Note: the PDK is modified. The flow below ran on ASAP7 with modified .lib files, in which the cells' delays, pin capacitances and power were randomly rescaled. The results are therefore not those of the original ASAP7. The other PDK files (.lef, .gds, wire RC) are unchanged.

### src/rtl/poly_loader.sv
// poly_loader: SPI slave that stages polygon/background data in a shadow
// register file and copies it to the active set on frame_start.
module poly_loader #(
   parameter int N_POLY = 4,
   parameter int WPX    = 10,
   parameter int WPY    = 9,
   parameter int WCOLOR = 6
) (
   input  logic                     clk,
   input  logic                     rst_n,
   input  logic                     spi_sck,
   input  logic                     spi_cs_n,
   input  logic                     spi_mosi,
   input  logic                     frame_start,
   output logic [N_POLY-1:0]        cmp_en,
   output logic [WPX*N_POLY-1:0]    v0_x,
   output logic [WPX*N_POLY-1:0]    v1_x,
   output logic [WPX*N_POLY-1:0]    v2_x,
   output logic [WPY*N_POLY-1:0]    v0_y,
   output logic [WPY*N_POLY-1:0]    v1_y,
   output logic [WPY*N_POLY-1:0]    v2_y,
   output logic [WCOLOR*N_POLY-1:0] poly_color,
   output logic [WCOLOR-1:0]        background_color,
   output logic                     commit_pending
);

   localparam int PW    = 3*(WPX+WPY)+WCOLOR+1;
   localparam int CW    = $clog2(PW+1);
   localparam int O_COL = 1;
   localparam int O_V2Y = O_COL + WCOLOR;
   localparam int O_V2X = O_V2Y + WPY;
   localparam int O_V1Y = O_V2X + WPX;
   localparam int O_V1X = O_V1Y + WPY;
   localparam int O_V0Y = O_V1X + WPX;
   localparam int O_V0X = O_V0Y + WPY;

   typedef enum logic [1:0] {
      S_IDLE, S_CMD, S_PAYLOAD, S_DRAIN
   } state_t;

   logic [1:0]    r_sck_s;
   logic [1:0]    r_cs_s;
   logic [1:0]    r_mosi_s;
   logic          r_sck_d;
   logic          r_cs_d;

   state_t        r_state;
   logic [CW-1:0] r_cnt;
   logic [CW-1:0] r_need;
   logic [PW-1:0] r_shift;
   logic [1:0]    r_slot;
   logic          r_is_bg;
   logic          r_pending;

   logic [WPX*N_POLY-1:0]    r_sh_v0x, r_sh_v1x, r_sh_v2x;
   logic [WPY*N_POLY-1:0]    r_sh_v0y, r_sh_v1y, r_sh_v2y;
   logic [WCOLOR*N_POLY-1:0] r_sh_col;
   logic [N_POLY-1:0]        r_sh_en;
   logic [WCOLOR-1:0]        r_sh_bg;

   logic [WPX*N_POLY-1:0]    r_act_v0x, r_act_v1x, r_act_v2x;
   logic [WPY*N_POLY-1:0]    r_act_v0y, r_act_v1y, r_act_v2y;
   logic [WCOLOR*N_POLY-1:0] r_act_col;
   logic [N_POLY-1:0]        r_act_en;
   logic [WCOLOR-1:0]        r_act_bg;

   logic w_sck_rise;
   logic w_cs_fall;
   logic w_apply;
   logic w_mosi;

   // cs sync resets to "low" so a transaction cut by reset is not re-entered
   // until cs_n has actually been seen high and then falls again.
   always_ff @(posedge clk) begin
      if (!rst_n) begin
         r_sck_s  <= '0;
         r_cs_s   <= '0;
         r_mosi_s <= '0;
         r_sck_d  <= 1'b0;
         r_cs_d   <= 1'b0;
      end else begin
         r_sck_s  <= {r_sck_s[0], spi_sck};
         r_cs_s   <= {r_cs_s[0], spi_cs_n};
         r_mosi_s <= {r_mosi_s[0], spi_mosi};
         r_sck_d  <= r_sck_s[1];
         r_cs_d   <= r_cs_s[1];
      end
   end

   assign w_sck_rise = r_sck_s[1] & ~r_sck_d;
   assign w_cs_fall  = r_cs_d & ~r_cs_s[1];
   assign w_apply    = frame_start & r_pending;
   assign w_mosi     = r_mosi_s[1];

   always_ff @(posedge clk) begin
      if (!rst_n) begin
         r_state   <= S_IDLE;
         r_cnt     <= '0;
         r_need    <= '0;
         r_shift   <= '0;
         r_slot    <= '0;
         r_is_bg   <= 1'b0;
         r_pending <= 1'b0;
         r_sh_v0x  <= '0;
         r_sh_v1x  <= '0;
         r_sh_v2x  <= '0;
         r_sh_v0y  <= '0;
         r_sh_v1y  <= '0;
         r_sh_v2y  <= '0;
         r_sh_col  <= '0;
         r_sh_en   <= '0;
         r_sh_bg   <= '0;
      end else begin
         if (w_apply)
            r_pending <= 1'b0;
         if (r_cs_s[1]) begin
            r_state <= S_IDLE;
            r_cnt   <= '0;
         end else begin
            unique case (r_state)
               S_IDLE: begin
                  if (w_cs_fall) begin
                     r_state <= S_CMD;
                     r_cnt   <= '0;
                  end
               end
               S_CMD: begin
                  if (r_cnt == CW'(8)) begin
                     r_cnt <= '0;
                     unique case (r_shift[7:6])
                        2'b00: begin
                           if (int'(r_shift[1:0]) < N_POLY) begin
                              r_slot  <= r_shift[1:0];
                              r_is_bg <= 1'b0;
                              r_need  <= CW'(PW);
                              r_state <= S_PAYLOAD;
                           end else begin
                              r_state <= S_DRAIN;
                           end
                        end
                        2'b01: begin
                           r_is_bg <= 1'b1;
                           r_need  <= CW'(8);
                           r_state <= S_PAYLOAD;
                        end
                        2'b10: begin
                           r_pending <= 1'b1;
                           r_state   <= S_DRAIN;
                        end
                        default: r_state <= S_DRAIN;
                     endcase
                  end else if (w_sck_rise) begin
                     r_shift <= {r_shift[PW-2:0], w_mosi};
                     r_cnt   <= r_cnt + CW'(1);
                  end
               end
               S_PAYLOAD: begin
                  if (r_cnt == r_need) begin
                     if (r_is_bg) begin
                        r_sh_bg <= r_shift[WCOLOR-1:0];
                     end else begin
                        r_sh_v0x[r_slot*WPX +: WPX]       <= r_shift[O_V0X +: WPX];
                        r_sh_v0y[r_slot*WPY +: WPY]       <= r_shift[O_V0Y +: WPY];
                        r_sh_v1x[r_slot*WPX +: WPX]       <= r_shift[O_V1X +: WPX];
                        r_sh_v1y[r_slot*WPY +: WPY]       <= r_shift[O_V1Y +: WPY];
                        r_sh_v2x[r_slot*WPX +: WPX]       <= r_shift[O_V2X +: WPX];
                        r_sh_v2y[r_slot*WPY +: WPY]       <= r_shift[O_V2Y +: WPY];
                        r_sh_col[r_slot*WCOLOR +: WCOLOR] <= r_shift[O_COL +: WCOLOR];
                        r_sh_en[r_slot]                   <= r_shift[0];
                     end
                     r_state <= S_DRAIN;
                  end else if (w_sck_rise) begin
                     r_shift <= {r_shift[PW-2:0], w_mosi};
                     r_cnt   <= r_cnt + CW'(1);
                  end
               end
               S_DRAIN: ;
               default: r_state <= S_IDLE;
            endcase
         end
      end
   end

   always_ff @(posedge clk) begin
      if (!rst_n) begin
         r_act_v0x <= '0;
         r_act_v1x <= '0;
         r_act_v2x <= '0;
         r_act_v0y <= '0;
         r_act_v1y <= '0;
         r_act_v2y <= '0;
         r_act_col <= '0;
         r_act_en  <= '0;
         r_act_bg  <= '0;
      end else if (w_apply) begin
         r_act_v0x <= r_sh_v0x;
         r_act_v1x <= r_sh_v1x;
         r_act_v2x <= r_sh_v2x;
         r_act_v0y <= r_sh_v0y;
         r_act_v1y <= r_sh_v1y;
         r_act_v2y <= r_sh_v2y;
         r_act_col <= r_sh_col;
         r_act_en  <= r_sh_en;
         r_act_bg  <= r_sh_bg;
      end
   end

   assign cmp_en           = r_act_en;
   assign v0_x             = r_act_v0x;
   assign v1_x             = r_act_v1x;
   assign v2_x             = r_act_v2x;
   assign v0_y             = r_act_v0y;
   assign v1_y             = r_act_v1y;
   assign v2_y             = r_act_v2y;
   assign poly_color       = r_act_col;
   assign background_color = r_act_bg;
   assign commit_pending   = r_pending;

endmodule

### config.mk
export PLATFORM = asap7
export DESIGN_NAME = poly_loader
export DESIGN_NICKNAME = d
export VERILOG_FILES = /design/src/rtl/poly_loader.sv
export SDC_FILE = /design/constraint.sdc
export NUM_CORES = 1
export LEC_CHECK = 0
export BUFFER_PORTS_ARGS = -buffer_cell BUFx2_ASAP7_75t_R
export CAP_MARGIN = 20
export CORE_ASPECT_RATIO = 1.1
export CORE_UTILIZATION = 50
export CORNER = TC
export CTS_CLUSTER_SIZE = 30
export DETAILED_ROUTE_END_ITERATION = 10
export PLACE_DENSITY = 0.79
export SLEW_MARGIN = 15
export SYNTH_ARGS = -nofsm -noshare
export SYNTH_HDL_FRONTEND = slang
export SYNTH_SLANG_ARGS = --single-unit
export TC_NLDM_LIB_FILES = /design/modified/asap7sc7p5t_AO_RVT_TT_nldm_211120.lib /design/modified/asap7sc7p5t_INVBUF_RVT_TT_nldm_220122.lib /design/modified/asap7sc7p5t_OA_RVT_TT_nldm_211120.lib /design/modified/asap7sc7p5t_SIMPLE_RVT_TT_nldm_211120.lib /design/modified/asap7sc7p5t_SEQ_RVT_TT_nldm_220123.lib
### constraint.sdc
# times in ps, capacitances in fF
create_clock -name clk -period 280 [get_ports clk]
set_input_delay 28 -clock clk [delete_from_list [all_inputs] [get_ports clk]]
set_output_delay 28 -clock clk [all_outputs]
set_load 5 [all_outputs]
### asap7_excerpts/config.mk
# Excerpt of asap7/config.mk
# A value set with ?= is a default, which the design's own settings replace.
export DONT_USE_CELLS          = *x1p*_ASAP7* *xp*_ASAP7*
export DONT_USE_CELLS          += SDF* ICG*
export PLACE_DENSITY ?= 0.60
export MIN_ROUTING_LAYER       ?= M2
export MIN_CLK_ROUTING_LAYER   ?= M4
export MAX_ROUTING_LAYER       ?= M7
### asap7_excerpts/tech.lef
# Excerpt of asap7/lef/asap7_tech_1x_201209.lef
LAYER M1
  TYPE ROUTING ;
  DIRECTION VERTICAL ;
  PITCH 0.036 ;
  WIDTH 0.018 ;
END M1
LAYER M2
  TYPE ROUTING ;
  DIRECTION HORIZONTAL ;
  WIDTH 0.018 ;
  PITCH 0.045 0.036 ;
END M2
LAYER M3
  TYPE ROUTING ;
  DIRECTION VERTICAL ;
  PITCH 0.036 ;
  WIDTH 0.018 ;
END M3
LAYER M4
  TYPE ROUTING ;
  DIRECTION HORIZONTAL ;
  PITCH 0.048 ;
  WIDTH 0.024 ;
END M4
LAYER M5
  TYPE ROUTING ;
  DIRECTION VERTICAL ;
  PITCH 0.048 ;
  WIDTH 0.024 ;
END M5
LAYER M6
  TYPE ROUTING ;
  DIRECTION HORIZONTAL ;
  PITCH 0.064 ;
  WIDTH 0.032 ;
END M6
LAYER M7
  TYPE ROUTING ;
  DIRECTION VERTICAL ;
  PITCH 0.064 ;
  WIDTH 0.032 ;
  TYPE ROUTING ;
  DIRECTION VERTICAL ;
END M7
# Excerpt of asap7/lef/asap7sc7p5t_28_R_1x_220121a.lef
SITE asap7sc7p5t
  CLASS CORE ;
  SIZE 0.054 BY 0.270 ;
END asap7sc7p5t
### asap7_excerpts/setRC.tcl
# Excerpt of asap7/setRC.tcl
# kohm/um and fF/um, for estimates until the routed wires are extracted.
set_layer_rc -layer M2 -resistance 4.62311E-02 -capacitance 1.84542E-01
set_layer_rc -layer M3 -resistance 3.63251E-02 -capacitance 1.53955E-01
set_layer_rc -layer M4 -resistance 2.03083E-02 -capacitance 1.89434E-01
set_layer_rc -layer M5 -resistance 1.93005E-02 -capacitance 1.71593E-01
set_layer_rc -layer M6 -resistance 1.18619E-02 -capacitance 1.76146E-01
set_layer_rc -layer M7 -resistance 1.25311E-02 -capacitance 1.47030E-01
set_wire_rc -signal -resistance 3.23151E-02 -capacitance 1.73323E-01
set_wire_rc -clock -resistance 5.13971E-02 -capacitance 1.44549E-01
### asap7_excerpts/modified/cells.lib
/* modified .lib: these are not the original PDK's values */
/* Excerpt of the modified library that the flow read. It holds, for a selection of cell families,
   the type with the most total area after synthesis. Some cells of the worst setup path after
   layout are included. Delay tables are given for some arcs of that path, cut to the rows and
   columns near its slews and loads. Where several tables fit an arc's edges, the slowest sets its
   delay; tables that set no delay on this path are left out. Further tables are examples, with
   their first few index points only. Units and nominal conditions, the same in each file, are given
   once. Other cells, attributes and tables are omitted. */
/* /design/modified/asap7sc7p5t_AO_RVT_TT_nldm_211120.lib (modified) */
library (asap7sc7p5t_AO_RVT_TT_nldm_211120) {
  delay_model : table_lookup;
  capacitive_load_unit (1,ff);
  leakage_power_unit : "1pW";
  time_unit : "1ps";
  voltage_unit : "1V";
  nom_voltage : 0.7;
  lu_table_template (delay_template_7x7_x1) {
    variable_1 : input_net_transition;
    variable_2 : total_output_net_capacitance;
  }
  cell (AO21x1_ASAP7_75t_R) {
    area : 0.08748;
    leakage_power () {
      value : 148.026;
    }
    pin (Y) {
      direction : output;
      function : "(A1 * A2) + (B)";
    }
    pin (A1) {
      direction : input;
      capacitance : 0.522663;
    }
    pin (A2) {
      direction : input;
      capacitance : 0.535819;
    }
    pin (B) {
      direction : input;
      capacitance : 0.536493;
    }
  }
  cell (AO221x2_ASAP7_75t_R) {
    area : 0.16038;
    pin (Y) {
      direction : output;
      function : "(A1 * A2) + (B1 * B2) + (C)";
      timing () {
        related_pin : "A2";
        timing_sense : positive_unate;
        timing_type : combinational;
        when : "(A1 * !B1 * !B2 * !C)";
        cell_rise (delay_template_7x7_x1) {
          index_1 ("10, 20, 40");
          index_2 ("5.76, 11.52");
          values ( \
            "31.7923, 40.7539", \
            "33.4499, 42.4148", \
            "36.9898, 45.8935" \
          );
        }
      }
    }
    pin (A1) {
      direction : input;
      capacitance : 0.443069;
    }
    pin (A2) {
      direction : input;
      capacitance : 0.410906;
    }
    pin (B1) {
      direction : input;
      capacitance : 0.486505;
    }
    pin (B2) {
      direction : input;
      capacitance : 0.455633;
    }
    pin (C) {
      direction : input;
      capacitance : 0.452406;
    }
  }
}
/* /design/modified/asap7sc7p5t_INVBUF_RVT_TT_nldm_220122.lib (modified) */
library (asap7sc7p5t_INVBUF_RVT_TT_nldm_211120) {
  lu_table_template (delay_template_7x7_x1) {
    variable_1 : input_net_transition;
    variable_2 : total_output_net_capacitance;
  }
  power_lut_template (power_template_7x7_x1) {
    variable_1 : input_transition_time;
    variable_2 : total_output_net_capacitance;
  }
  cell (BUFx2_ASAP7_75t_R) {
    area : 0.0729;
    leakage_power () {
      value : 189.632;
    }
    pin (Y) {
      direction : output;
      function : "A";
      internal_power () {
        related_pin : "A";
        rise_power (power_template_7x7_x1) {
          index_1 ("5, 10, 20");
          index_2 ("1.44, 2.88");
          values ( \
            "0.309352, 0.324145", \
            "0.302863, 0.316429", \
            "0.289359, 0.298018" \
          );
        }
      }
    }
    pin (A) {
      direction : input;
      capacitance : 0.571679;
    }
  }
  cell (BUFx3_ASAP7_75t_R) {
    area : 0.08748;
    pin (Y) {
      direction : output;
      function : "A";
      timing () {
        related_pin : "A";
        timing_sense : positive_unate;
        timing_type : combinational;
        cell_rise (delay_template_7x7_x1) {
          index_1 ("40, 80, 160");
          index_2 ("1.44, 2.88, 5.76");
          values ( \
            "27.421, 30.0338, 34.5926", \
            "34.9711, 37.7262, 42.3272", \
            "44.881, 47.9605, 52.8197" \
          );
        }
      }
    }
    pin (A) {
      direction : input;
      capacitance : 0.673661;
    }
  }
  cell (INVx1_ASAP7_75t_R) {
    area : 0.04374;
    leakage_power () {
      value : 108.968;
    }
    pin (Y) {
      direction : output;
      function : "!A";
      timing () {
        related_pin : "A";
        timing_sense : negative_unate;
        timing_type : combinational;
        cell_rise (delay_template_7x7_x1) {
          index_1 ("5, 10, 20");
          index_2 ("0.72, 1.44, 2.88");
          values ( \
            "4.97315, 7.0857, 11.2144", \
            "6.26354, 8.36345, 12.4653", \
            "8.3471, 10.9934, 15.2385" \
          );
        }
      }
    }
    pin (A) {
      direction : input;
      capacitance : 0.464946;
    }
  }
}
/* /design/modified/asap7sc7p5t_OA_RVT_TT_nldm_211120.lib (modified) */
library (asap7sc7p5t_OA_RVT_TT_nldm_211120) {
  lu_table_template (delay_template_7x7_x1) {
    variable_1 : input_net_transition;
    variable_2 : total_output_net_capacitance;
  }
  power_lut_template (power_template_7x7_x1) {
    variable_1 : input_transition_time;
    variable_2 : total_output_net_capacitance;
  }
  cell (OA211x2_ASAP7_75t_R) {
    area : 0.11664;
    leakage_power () {
      value : 174.291;
    }
    pin (Y) {
      direction : output;
      function : "(A1 * B * C) + (A2 * B * C)";
      timing () {
        related_pin : "A2";
        timing_sense : positive_unate;
        timing_type : combinational;
        cell_rise (delay_template_7x7_x1) {
          index_1 ("80, 160, 320");
          index_2 ("1.44, 2.88");
          values ( \
            "33.8313, 37.1452", \
            "41.9727, 45.4001", \
            "51.7528, 55.6309" \
          );
        }
      }
      internal_power () {
        related_pin : "C";
        when : "(!A1 * A2 * B)";
        rise_power (power_template_7x7_x1) {
          index_1 ("5, 10, 20");
          index_2 ("1.44, 2.88, 5.76");
          values ( \
            "0.290097, 0.299626, 0.311801", \
            "0.287059, 0.296802, 0.309813", \
            "0.284895, 0.293891, 0.30612" \
          );
        }
      }
    }
    pin (A1) {
      direction : input;
      capacitance : 0.37095;
    }
    pin (A2) {
      direction : input;
      capacitance : 0.39285;
    }
    pin (B) {
      direction : input;
      capacitance : 0.299297;
    }
    pin (C) {
      direction : input;
      capacitance : 0.307385;
    }
  }
}
/* /design/modified/asap7sc7p5t_SIMPLE_RVT_TT_nldm_211120.lib (modified) */
library (asap7sc7p5t_SIMPLE_RVT_TT_nldm_211120) {
  lu_table_template (delay_template_7x7_x1) {
    variable_1 : input_net_transition;
    variable_2 : total_output_net_capacitance;
  }
  cell (AND4x2_ASAP7_75t_R) {
    area : 0.11664;
    pin (Y) {
      direction : output;
      function : "(A * B * C * D)";
      timing () {
        related_pin : "C";
        timing_sense : positive_unate;
        timing_type : combinational;
        cell_rise (delay_template_7x7_x1) {
          index_1 ("10, 20");
          index_2 ("5.76, 11.52, 23.04");
          values ( \
            "52.7721, 66.8512, 92.4606", \
            "54.7792, 68.8449, 94.4652" \
          );
        }
      }
    }
    pin (A) {
      direction : input;
      capacitance : 0.665394;
    }
    pin (B) {
      direction : input;
      capacitance : 0.617294;
    }
    pin (C) {
      direction : input;
      capacitance : 0.614525;
    }
    pin (D) {
      direction : input;
      capacitance : 0.633714;
    }
  }
  cell (AND5x2_ASAP7_75t_R) {
    area : 0.2916;
    leakage_power () {
      value : 347.743;
    }
    pin (Y) {
      direction : output;
      function : "(A * B * C * D * E)";
    }
    pin (A) {
      direction : input;
      capacitance : 1.1171;
    }
    pin (B) {
      direction : input;
      capacitance : 1.06285;
    }
    pin (C) {
      direction : input;
      capacitance : 1.09516;
    }
    pin (D) {
      direction : input;
      capacitance : 1.06133;
    }
    pin (E) {
      direction : input;
      capacitance : 1.04713;
    }
  }
  cell (NAND2x1_ASAP7_75t_R) {
    area : 0.08748;
    leakage_power () {
      value : 122.256;
    }
    pin (Y) {
      direction : output;
      function : "(!A) + (!B)";
      timing () {
        related_pin : "A";
        timing_sense : negative_unate;
        timing_type : combinational;
        cell_rise (delay_template_7x7_x1) {
          index_1 ("5, 10, 20");
          index_2 ("0.72, 1.44");
          values ( \
            "6.95266, 8.93867", \
            "8.10197, 10.1532", \
            "10.553, 12.5655" \
          );
        }
      }
    }
    pin (A) {
      direction : input;
      capacitance : 0.81195;
    }
    pin (B) {
      direction : input;
      capacitance : 0.812071;
    }
  }
  cell (NOR2x1_ASAP7_75t_R) {
    area : 0.08748;
    leakage_power () {
      value : 97.6547;
    }
    pin (Y) {
      direction : output;
      function : "(!A * !B)";
      timing () {
        related_pin : "A";
        timing_sense : negative_unate;
        timing_type : combinational;
        cell_rise (delay_template_7x7_x1) {
          index_1 ("5, 10");
          index_2 ("0.72, 1.44");
          values ( \
            "7.69181, 10.017", \
            "8.93795, 11.2815" \
          );
        }
      }
    }
    pin (A) {
      direction : input;
      capacitance : 0.991346;
    }
    pin (B) {
      direction : input;
      capacitance : 1.00701;
    }
  }
  cell (OR4x1_ASAP7_75t_R) {
    area : 0.10206;
    leakage_power () {
      value : 107.481;
    }
    pin (Y) {
      direction : output;
      function : "(A) + (B) + (C) + (D)";
      timing () {
        related_pin : "A";
        timing_sense : positive_unate;
        timing_type : combinational;
        cell_rise (delay_template_7x7_x1) {
          index_1 ("5, 10, 20");
          index_2 ("0.72, 1.44");
          values ( \
            "10.1224, 12.4216", \
            "11.3935, 13.682", \
            "13.5797, 15.8695" \
          );
        }
      }
    }
    pin (A) {
      direction : input;
      capacitance : 0.596175;
    }
    pin (B) {
      direction : input;
      capacitance : 0.551855;
    }
    pin (C) {
      direction : input;
      capacitance : 0.547777;
    }
    pin (D) {
      direction : input;
      capacitance : 0.567232;
    }
  }
  cell (XNOR2x2_ASAP7_75t_R) {
    area : 0.16038;
    leakage_power () {
      value : 352.44;
    }
    pin (Y) {
      direction : output;
      function : "(A * B) + (!A * !B)";
      timing () {
        related_pin : "B";
        timing_sense : negative_unate;
        timing_type : combinational;
        when : "!A";
        cell_rise (delay_template_7x7_x1) {
          index_1 ("10, 20");
          index_2 ("1.44, 2.88");
          values ( \
            "29.7374, 33.0178", \
            "32.7222, 36.0274" \
          );
        }
      }
    }
    pin (A) {
      direction : input;
      capacitance : 0.826757;
    }
    pin (B) {
      direction : input;
      capacitance : 0.799296;
    }
  }
}
/* /design/modified/asap7sc7p5t_SEQ_RVT_TT_nldm_220123.lib (modified) */
library (asap7sc7p5t_SEQ_RVT_TT_nldm_220123) {
  lu_table_template (delay_template_7x7) {
    variable_1 : input_net_transition;
    variable_2 : total_output_net_capacitance;
  }
  power_lut_template (passive_power_template_7x1) {
    variable_1 : input_transition_time;
  }
  cell (DFFHQNx1_ASAP7_75t_R) {
    area : 0.2916;
    leakage_power () {
      value : 264.198;
    }
    pin (QN) {
      direction : output;
      function : "IQN";
      timing () {
        related_pin : "CLK";
        timing_sense : non_unate;
        timing_type : rising_edge;
        cell_fall (delay_template_7x7) {
          index_1 ("10, 20");
          index_2 ("1.44, 2.88, 5.76");
          values ( \
            "31.9436, 37.0167, 44.597", \
            "33.94, 39.0121, 46.5943" \
          );
        }
      }
    }
    pin (CLK) {
      direction : input;
      capacitance : 0.408273;
      internal_power () {
        when : "(!D * !QN)";
        fall_power (passive_power_template_7x1) {
          index_1 ("5, 10");
          values ( \
            "0.539407, 0.536181" \
          );
        }
      }
    }
    pin (D) {
      direction : input;
      capacitance : 0.480587;
    }
    ff (IQN,IQNN) {
      clocked_on : "CLK";
      next_state : "!D";
    }
  }
}
Results with the modified .lib:
# Yosys cells after proc, flatten, opt, wreduce, memory -nomap -nowiden
# Cells that the tools add are included.
[totals] regBits=616 output_inout_bits=263 wordCells=113
[classes] muxes=31 n_shift=10 n_addsub=4 n_mul=3 eq_ne=11 n_reduce_logical=15 bitwise_logic=7 magnitude_cmp=2
[op_table] operator="2-to-1 mux 64 bit" n=3
[op_table] operator="case mux 64 bit (2 select lines)" n=1
[op_table] operator="bitwise mux 40 bit" n=3
[op_table] operator="indexed part select 10 x 34 -> 40 bit" n=3
[op_table] operator="bitwise mux 36 bit" n=3
[op_table] operator="indexed part select 9 x 34 -> 36 bit" n=3
[op_table] operator="negation 6 -> 34 bit" n=2
[op_table] operator="variable shift 10 x 34 -> 40 bit, first input constant" n=1
[op_table] operator="variable shift 9 x 34 -> 36 bit, first input constant" n=1
[op_table] operator="negation 5 -> 34 bit" n=1
[op_table] operator="variable shift 6 x 34 -> 24 bit, first input constant" n=1
[op_table] operator="indexed part select 6 x 34 -> 24 bit" n=1
[op_table] operator="2-to-1 mux 7 bit" n=4
[op_table] operator="bitwise mux 24 bit" n=1
[op_table] operator="AND reduction 4 bit" n=6
[op_table] operator="case mux 7 bit (3 select lines)" n=1
[op_table] operator="case mux 7 bit (2 select lines)" n=1
[op_table] operator="!= test 2 bit, second input constant" n=5
[op_table] operator="adder 7 x 1 -> 7 bit, second input constant" n=1
[op_table] operator="equality test 7 x 4 -> 1 bit, second input constant" n=1
[op_table] operator="equality test 7 bit" n=1
[op_table] operator="2-to-1 mux 1 bit" n=7
[op_table] operator="multiplier 2 x 4 -> 6 bit, second input constant" n=1
[op_table] operator="2-to-1 mux 2 bit" n=3
[op_table] operator="other kinds (18)" n=28

# Depth between registers and ports, before layout
[logic_depth] word_depth=6 depth_mapped=8

# Worst setup path before layout
# OpenSTA, ideal clock, no wires.
[synth_path] path_kind="flip-flop to flip-flop" from="register r_need[3]" to="register r_sh_v2x[14]" path_buffers=3 t_required_ps=272.6 stages_incl_launch_ff=8 arrival_time_ps=282.2 slack_ps=-9.6 synth_period_minus_slack_ps=289.6 setup_ps=7.4 cell_sequence="DFFHQNx1 -> XNOR2x1 -> AND4x2 -> AND5x2 -> BUFx5 -> BUFx2 -> OA211x2 -> BUFx6f"
[synth_via] elab_chain_cells=2
[synth_lines] element="start: declaration" line="49" source="logic [CW-1:0] r_need;"
[synth_lines] element="start signal: assignment" line="135" source="r_need <= CW'(PW);"
[synth_lines] element="equality test 7 bit" line="158" source="if (r_cnt == r_need) begin"
[synth_lines] element="AND reduction 4 bit (no source line)"
[synth_lines] element="end signal: indexed assignment" line="166" source="r_sh_v2x[r_slot*WPX +: WPX] <= r_shift[O_V2X +: WPX];"
[synth_lines] element="end: declaration" line="55" source="logic [WPX*N_POLY-1:0] r_sh_v0x, r_sh_v1x, r_sh_v2x;"
# No other way between the ends.
# A chain may end at the register's enable or synchronous reset.

# Worst setup path in the final report
[layout_path] from="register r_cnt[6]" to="register r_shift[34]"
[layout_via] elab_chain_cells=3 elab_cells_between_ends=5 classes_between="eq/ne: 4; reduce/logical: 1"
[layout_lines] element="start: declaration" line="48" source="logic [CW-1:0] r_cnt;"
[layout_lines] element="start signal: assignment" line="154" source="r_cnt <= r_cnt + CW'(1);"
[layout_lines] element="start signal: assignment" line="174" source="r_cnt <= r_cnt + CW'(1);"
[layout_lines] element="equality test 7 x 4 -> 1 bit or equality test 7 bit (tied branches)" line="128, 158"
[layout_lines] element="!= test 2 bit (no source line)"
[layout_lines] element="AND reduction 4 bit (no source line) *"
[layout_lines] element="end signal: assignment" line="153" source="r_shift <= {r_shift[PW-2:0], w_mosi};"
[layout_lines] element="end signal: assignment" line="173" source="r_shift <= {r_shift[PW-2:0], w_mosi};"
[layout_lines] element="end: declaration" line="50" source="logic [PW-1:0] r_shift;"
# Every way passes the cells marked *; elsewhere a longest branch is shown, timed or not.

# Cells and area after synthesis, for the excerpt's cell types
[synth_cell_usage] cell_type="DFFHQNx1" n=610 total_area_um2=177.876
[synth_cell_usage] cell_type="OA211x2" n=592 total_area_um2=69.051
[synth_cell_usage] cell_type="BUFx2" n=561 total_area_um2=40.897
[synth_cell_usage] cell_type="NAND2x1" n=329 total_area_um2=28.781
[synth_cell_usage] cell_type="INVx1" n=600 total_area_um2=26.244
[synth_cell_usage] cell_type="AO21x1" n=263 total_area_um2=23.007
[synth_cell_usage] cell_type="AND5x2" n=5 total_area_um2=1.458
[synth_cell_usage] cell_type="BUFx3" n=6 total_area_um2=0.525
[synth_cell_usage] cell_type="OR4x1" n=5 total_area_um2=0.510
[synth_cell_usage] cell_type="NOR2x1" n=5 total_area_um2=0.437
[synth_cell_usage] cell_type="XNOR2x2" n=2 total_area_um2=0.321
[synth_cell_usage] cell_type="AND4x2" n=1 total_area_um2=0.117
[synth_cell_usage] cell_type="other types (18)" n=305 total_area_um2=42.472
[synth_cell_usage] cell_type="total" n=3284 total_area_um2=411.695

# Cell delays on the worst setup path of the routed design
# With extracted wires. A load is pins plus wire; the timer also models wire resistance, so a delay can differ from the table's value at that load.
[layout_path_start] path_kind="flip-flop to flip-flop" launch_clk_at_ps=110.2
[layout_arcs] cell_type="DFFHQNx1" pins="CLK to QN" edges="rise to fall" input_wire_delay_ps=0.0 input_transition_ps=19.5 fanout=2 load_cap_fF=1.68 arc_delay_ps=34.6
[layout_arcs] cell_type="XNOR2x2" pins="B to Y" edges="fall to rise" input_wire_delay_ps=0.1 input_transition_ps=16.5 fanout=2 load_cap_fF=1.42 arc_delay_ps=31.6
[layout_arcs] cell_type="AND4x2" pins="C to Y" edges="rise to rise" input_wire_delay_ps=0.1 input_transition_ps=12.3 fanout=6 load_cap_fF=6.45 arc_delay_ps=54.6
[layout_arcs] cell_type="BUFx3" pins="A to Y" edges="rise to rise" input_wire_delay_ps=0.4 input_transition_ps=42.8 fanout=2 load_cap_fF=1.43 arc_delay_ps=27.9
[layout_arcs] cell_type="AO221x2" pins="A2 to Y" edges="rise to rise" input_wire_delay_ps=0.2 input_transition_ps=10.6 fanout=4 load_cap_fF=7.16 arc_delay_ps=33.5
[layout_arcs] cell_type="BUFx12f" pins="A to Y" edges="rise to rise" input_wire_delay_ps=1.1 input_transition_ps=30.4 fanout=46 load_cap_fF=34.11 arc_delay_ps=27.2
[layout_arcs] cell_type="OA211x2" pins="A2 to Y" edges="rise to rise" input_wire_delay_ps=27.5 input_transition_ps=90.7 fanout=1 load_cap_fF=0.55 arc_delay_ps=32.9
[layout_path_end] arrival_time_ps=381.9 t_required_ps=375.5 slack_ps=-6.4

Results with the modified .lib:
==> results.txt <==
----------------------------------------------------
[GRT]
  Total global-route track usage ... roughly 8.7%
  Via count of the first global-routing pass ... 20400
  Maximum number of pins on one net before global-route repair ... 138
  Leftover overflow at the end of global routing ... 0
  Global-route wire length before repair ... about 11 mm

[Drt]
  Ratio of routed vias to standard cells ... 7.32
  DRC violation count after routing ... 0
  M2 Routed Length ... approximately 2.8 mm
  TritonRoute pass-1 iters ... 4
  DR iter-0 viols ... approximately 980
  Vias after detailed routing ... between 20000 and 25000
  Detail Route Antenna Nets ... 0
  DR WL M3 ... ~3.6 mm
  Routed wirelength normalized by instance count ... 2.30 um
  M4 WL ... between 600 and 700 um
  Detailed Route WL ... slightly above 7 mm

[Layout]
  Syn-to-layout area delta ... -5.80%
  Number of filler cells placed in the layout ... about 3900
  Fraction of final layout cells with drive strength greater than 1 ... ~36%
  Nets@finish ... 2857
  N_diodes ... 0

[Timing]
  Setup repair after global routing missed its margin ... yes
  Fin. max-slew vios ... 0
  Remaining max-slew budget at the tightest pin ... between 20 and 30%
  Final setup violation count ... around 60
  Setup slack after layout ... -6.42 ps
  Aggregate negative setup slack ... -172 ps
  Fmax ... approximately 3.5 GHz
  Worst-margin pin slew ... about 230 ps
  Min Tclk post-route ... roughly 290 ps
  Number of failing hold endpoints at the final stage ... 0
  Final critical-path share of the clock period ... 102%
  Final setup skew ... between 10 and 15 ps

[Pwr]
  Worst IR drop on VDD ... 10.8 mV
  Static Leakage ... ~550 nW
  Post-layout total power ... 0.00483 W
  Areal power density over the cells ... 12400 nW/um2

[Worst setup path]
  Slowest-stage cell, CP ... AND4x2_ASAP7_75t_R
  Category of cells accounting for the largest share of critical-path delay ... compound AO/OA/AOI/OAI gates
  Maximum fanout along the worst path ... 46
  CP required ... around 380 ps
  Worst path depth ... 6
  CP arrival ... between 300 and 400 ps
  Cell Chain, Critical Path ... XNOR2x2 > AND4x2 > BUFx3 > AO221x2 > BUFx12f > OA211x2
  Count of buffer and inverter cells on the critical path ... 2
  R2R depth ... 6
  Endpoint type of the worst setup path ... flip-flop
  Delay of the slowest critical-path stage ... 55 ps
  Launching element type of the critical path ... flip-flop
  Crit path kind ... reg -> reg

[Synthesis]
  Area share of the largest cell type after synthesis ... 43.2%
  Ranking of synthesized cells by area ... DFFHQNx1_ASAP7_75t_R (43%), OA211x2_ASAP7_75t_R (17%), BUFx2_ASAP7_75t_R (9.9%)
  Flip-flop cell with the highest count after synthesis ... DFFHQNx1_ASAP7_75t_R
  Portion of the post-synthesis area used by sequential elements ... 43.2%
  Cell count after synthesis ... ~3300
  Synthesis-stage register bit count ... a little over 600
  Mean cell area of the mapped netlist ... 0.125 um2
  Leading post-synthesis cells by instance count ... DFFHQNx1_ASAP7_75t_R (610), INVx1_ASAP7_75t_R (600), OA211x2_ASAP7_75t_R (592)
  Synthesized cell area ... ~400 um2
  Net Count, Synth ... 3290
  Library cell with the largest summed area after synthesis ... DFFHQNx1_ASAP7_75t_R
  Synth cell types ... 30
  Async SR Flop Fraction ... 0%
  Synth warn ... 1
  Most instantiated library cell after synthesis ... DFFHQNx1_ASAP7_75t_R

[Run status]
  Status ... finished, violations left
  Failing checks ... setup timing

[Floorplan]
  Std-Cell Rows ... about 110
  DIE AREA ... 942 um2
  Die extent in y ... around 32 um
  Width of the die ... roughly 30 um
  Io pins ... roughly 270
  Core Box Area ... between 800 and 900 um2
  Initial cell density of the core ... 50.3%

[Run]
  Maximum Capacitance Violations ... 0

[Clocking]
  Clk root buf ... BUFx8_ASAP7_75t_R
  Clock sink total ... 610
  Number of clock buffers inserted by TritonCTS ... 28
  Clk slew on worst S/H paths ... approximately 20 ps
  H-Tree Level Count ... 1
  Worst-case clock buffer depth ... 3
  Skew-Pair Late Insertion Delay ... roughly 110 ps
  Clock tree from TritonCTS ... done

[Place]
  DPL Wire Length ... 4.58 mm
  GPL Wtd Cong ... about 0.56
  IO Port Bufs ... 268

[Hold path]
  Class of the tightest hold or removal check ... in -> reg
  Worst hold path stage count ... 5

----------------------------------------------------
registers in the layout, summed over array words and instances, names as in the netlist, 4 cells and up:
| register | cells |
|---|---|
| r_shift | 64 |
| r_sh_v0x | 40 |
| r_sh_v1x | 40 |
| r_sh_v2x | 40 |
| v0_x | 40 |
| v1_x | 40 |
| v2_x | 40 |
| r_sh_v0y | 36 |
| r_sh_v1y | 36 |
| r_sh_v2y | 36 |
| v0_y | 36 |
| v1_y | 36 |
| v2_y | 36 |
| poly_color | 24 |
| r_sh_col | 24 |
| r_cnt | 7 |
| background_color | 6 |
| r_sh_bg | 6 |
| cmp_en | 4 |
| r_sh_en | 4 |
layout make-up:
cell class	instances	area [um2]	share of cell area [%]
Clock buffer	37	10.7	2.77
Timing Repair Buffer	360	32.5	8.39
Clock inverter	15	3.02	0.778
Sequential cell	610	178	45.9
Multi-Input combinational cell	1251	129	33.3
Tap cell	278	8.11	2.09
Inverter	600	26.3	6.78
layer usage:
metal	up-vias	GRT usage (%)	share of wire, %
M7	-	0	0
M6	0	0	0
M5	0	1.64	2.7
M4	200	1.75	8.6
M3	1311	18.0	50
M2	12400	21.0	39
M1	9101	-	-
worst min-delay path, delay by kind of cell:
family | cells | cell delay [ps]
AOI/OAI and AO/OA | 1 | 25
buffers and inverters | 3 | 60
and+or+nand+nor | 1 | 10
cell usage in the layout (no fill, tap or decap), drive strengths merged, types with 2 or more instances in the layout:
master	n
AND2	13
OAI21	5
INV	608
OA21	2
BUF	397
OR4	5
NAND2	329
AND3	12
DFFHQN	610
AND5	5
OA211	592
NOR2	5
OR5	3
AND4	2
CKINVDC	7
XOR2	2
AO21	263
OR3	4
XNOR2	3
power by group:
part	internal (W)	total (W)	leakage (nW)	switching [W]
clock	0.00149	0.00233	27.9	0.000838
combinational	0.0000269	0.0000789	372	0.0000516
sequential	0.00242	0.00242	153	0.00000515
total	0.00393	0.00483	553	0.000895
what timing repair did:
| item | in CTS | in global routing |
|---|---|---|
| gates resized for setup | 2 | 33 |
| hold endpoints to repair | 65 | 0 |
| setup endpoints to repair | 28 | 234 |
| hold buffers | 18 | 0 |
| cloned | 0 | 9 |
| setup buffers | 1 | 4 |
| pin swaps | 2 | 4 |
final timing paths:
kind,startpoint,to,slack (ps)
max reg2reg,r_cnt[6],r_shift[34],-6
min reg2reg,r_sck_s[0],r_sck_s[1],30
max,r_cnt[6],r_shift[34],-6
min,frame_start,v2_x[31],6
stage by stage:
step	cell area [um2]	util (%)	hold slack (ps)	instances	setup WS [ps]
2_1_floorplan	412	-	29.8	3284	-3.29
3_3_place_gp	369	45.0	30.0	3067	-0.269
3_5_place_dp	369	45.0	30.1	3067	-2.06
4_1_cts	384	46.9	1.01	3138	0.134
5_1_grt	388	47.4	1.36	3151	-9.65
6_report	388	47.4	6.26	3151	-6.42
kinds of logic (layout without fill, tap and decap cells):
group	count (synthesis)	after routing	synth area share [%]
flops	610	610	43.2
buf+inv	1423	1012	25.5
simple gates	380	380	8.42
compound gates	866	866	22.7
xor+xnor	5	5	0.198
Power figures use the tool's default switching activity.
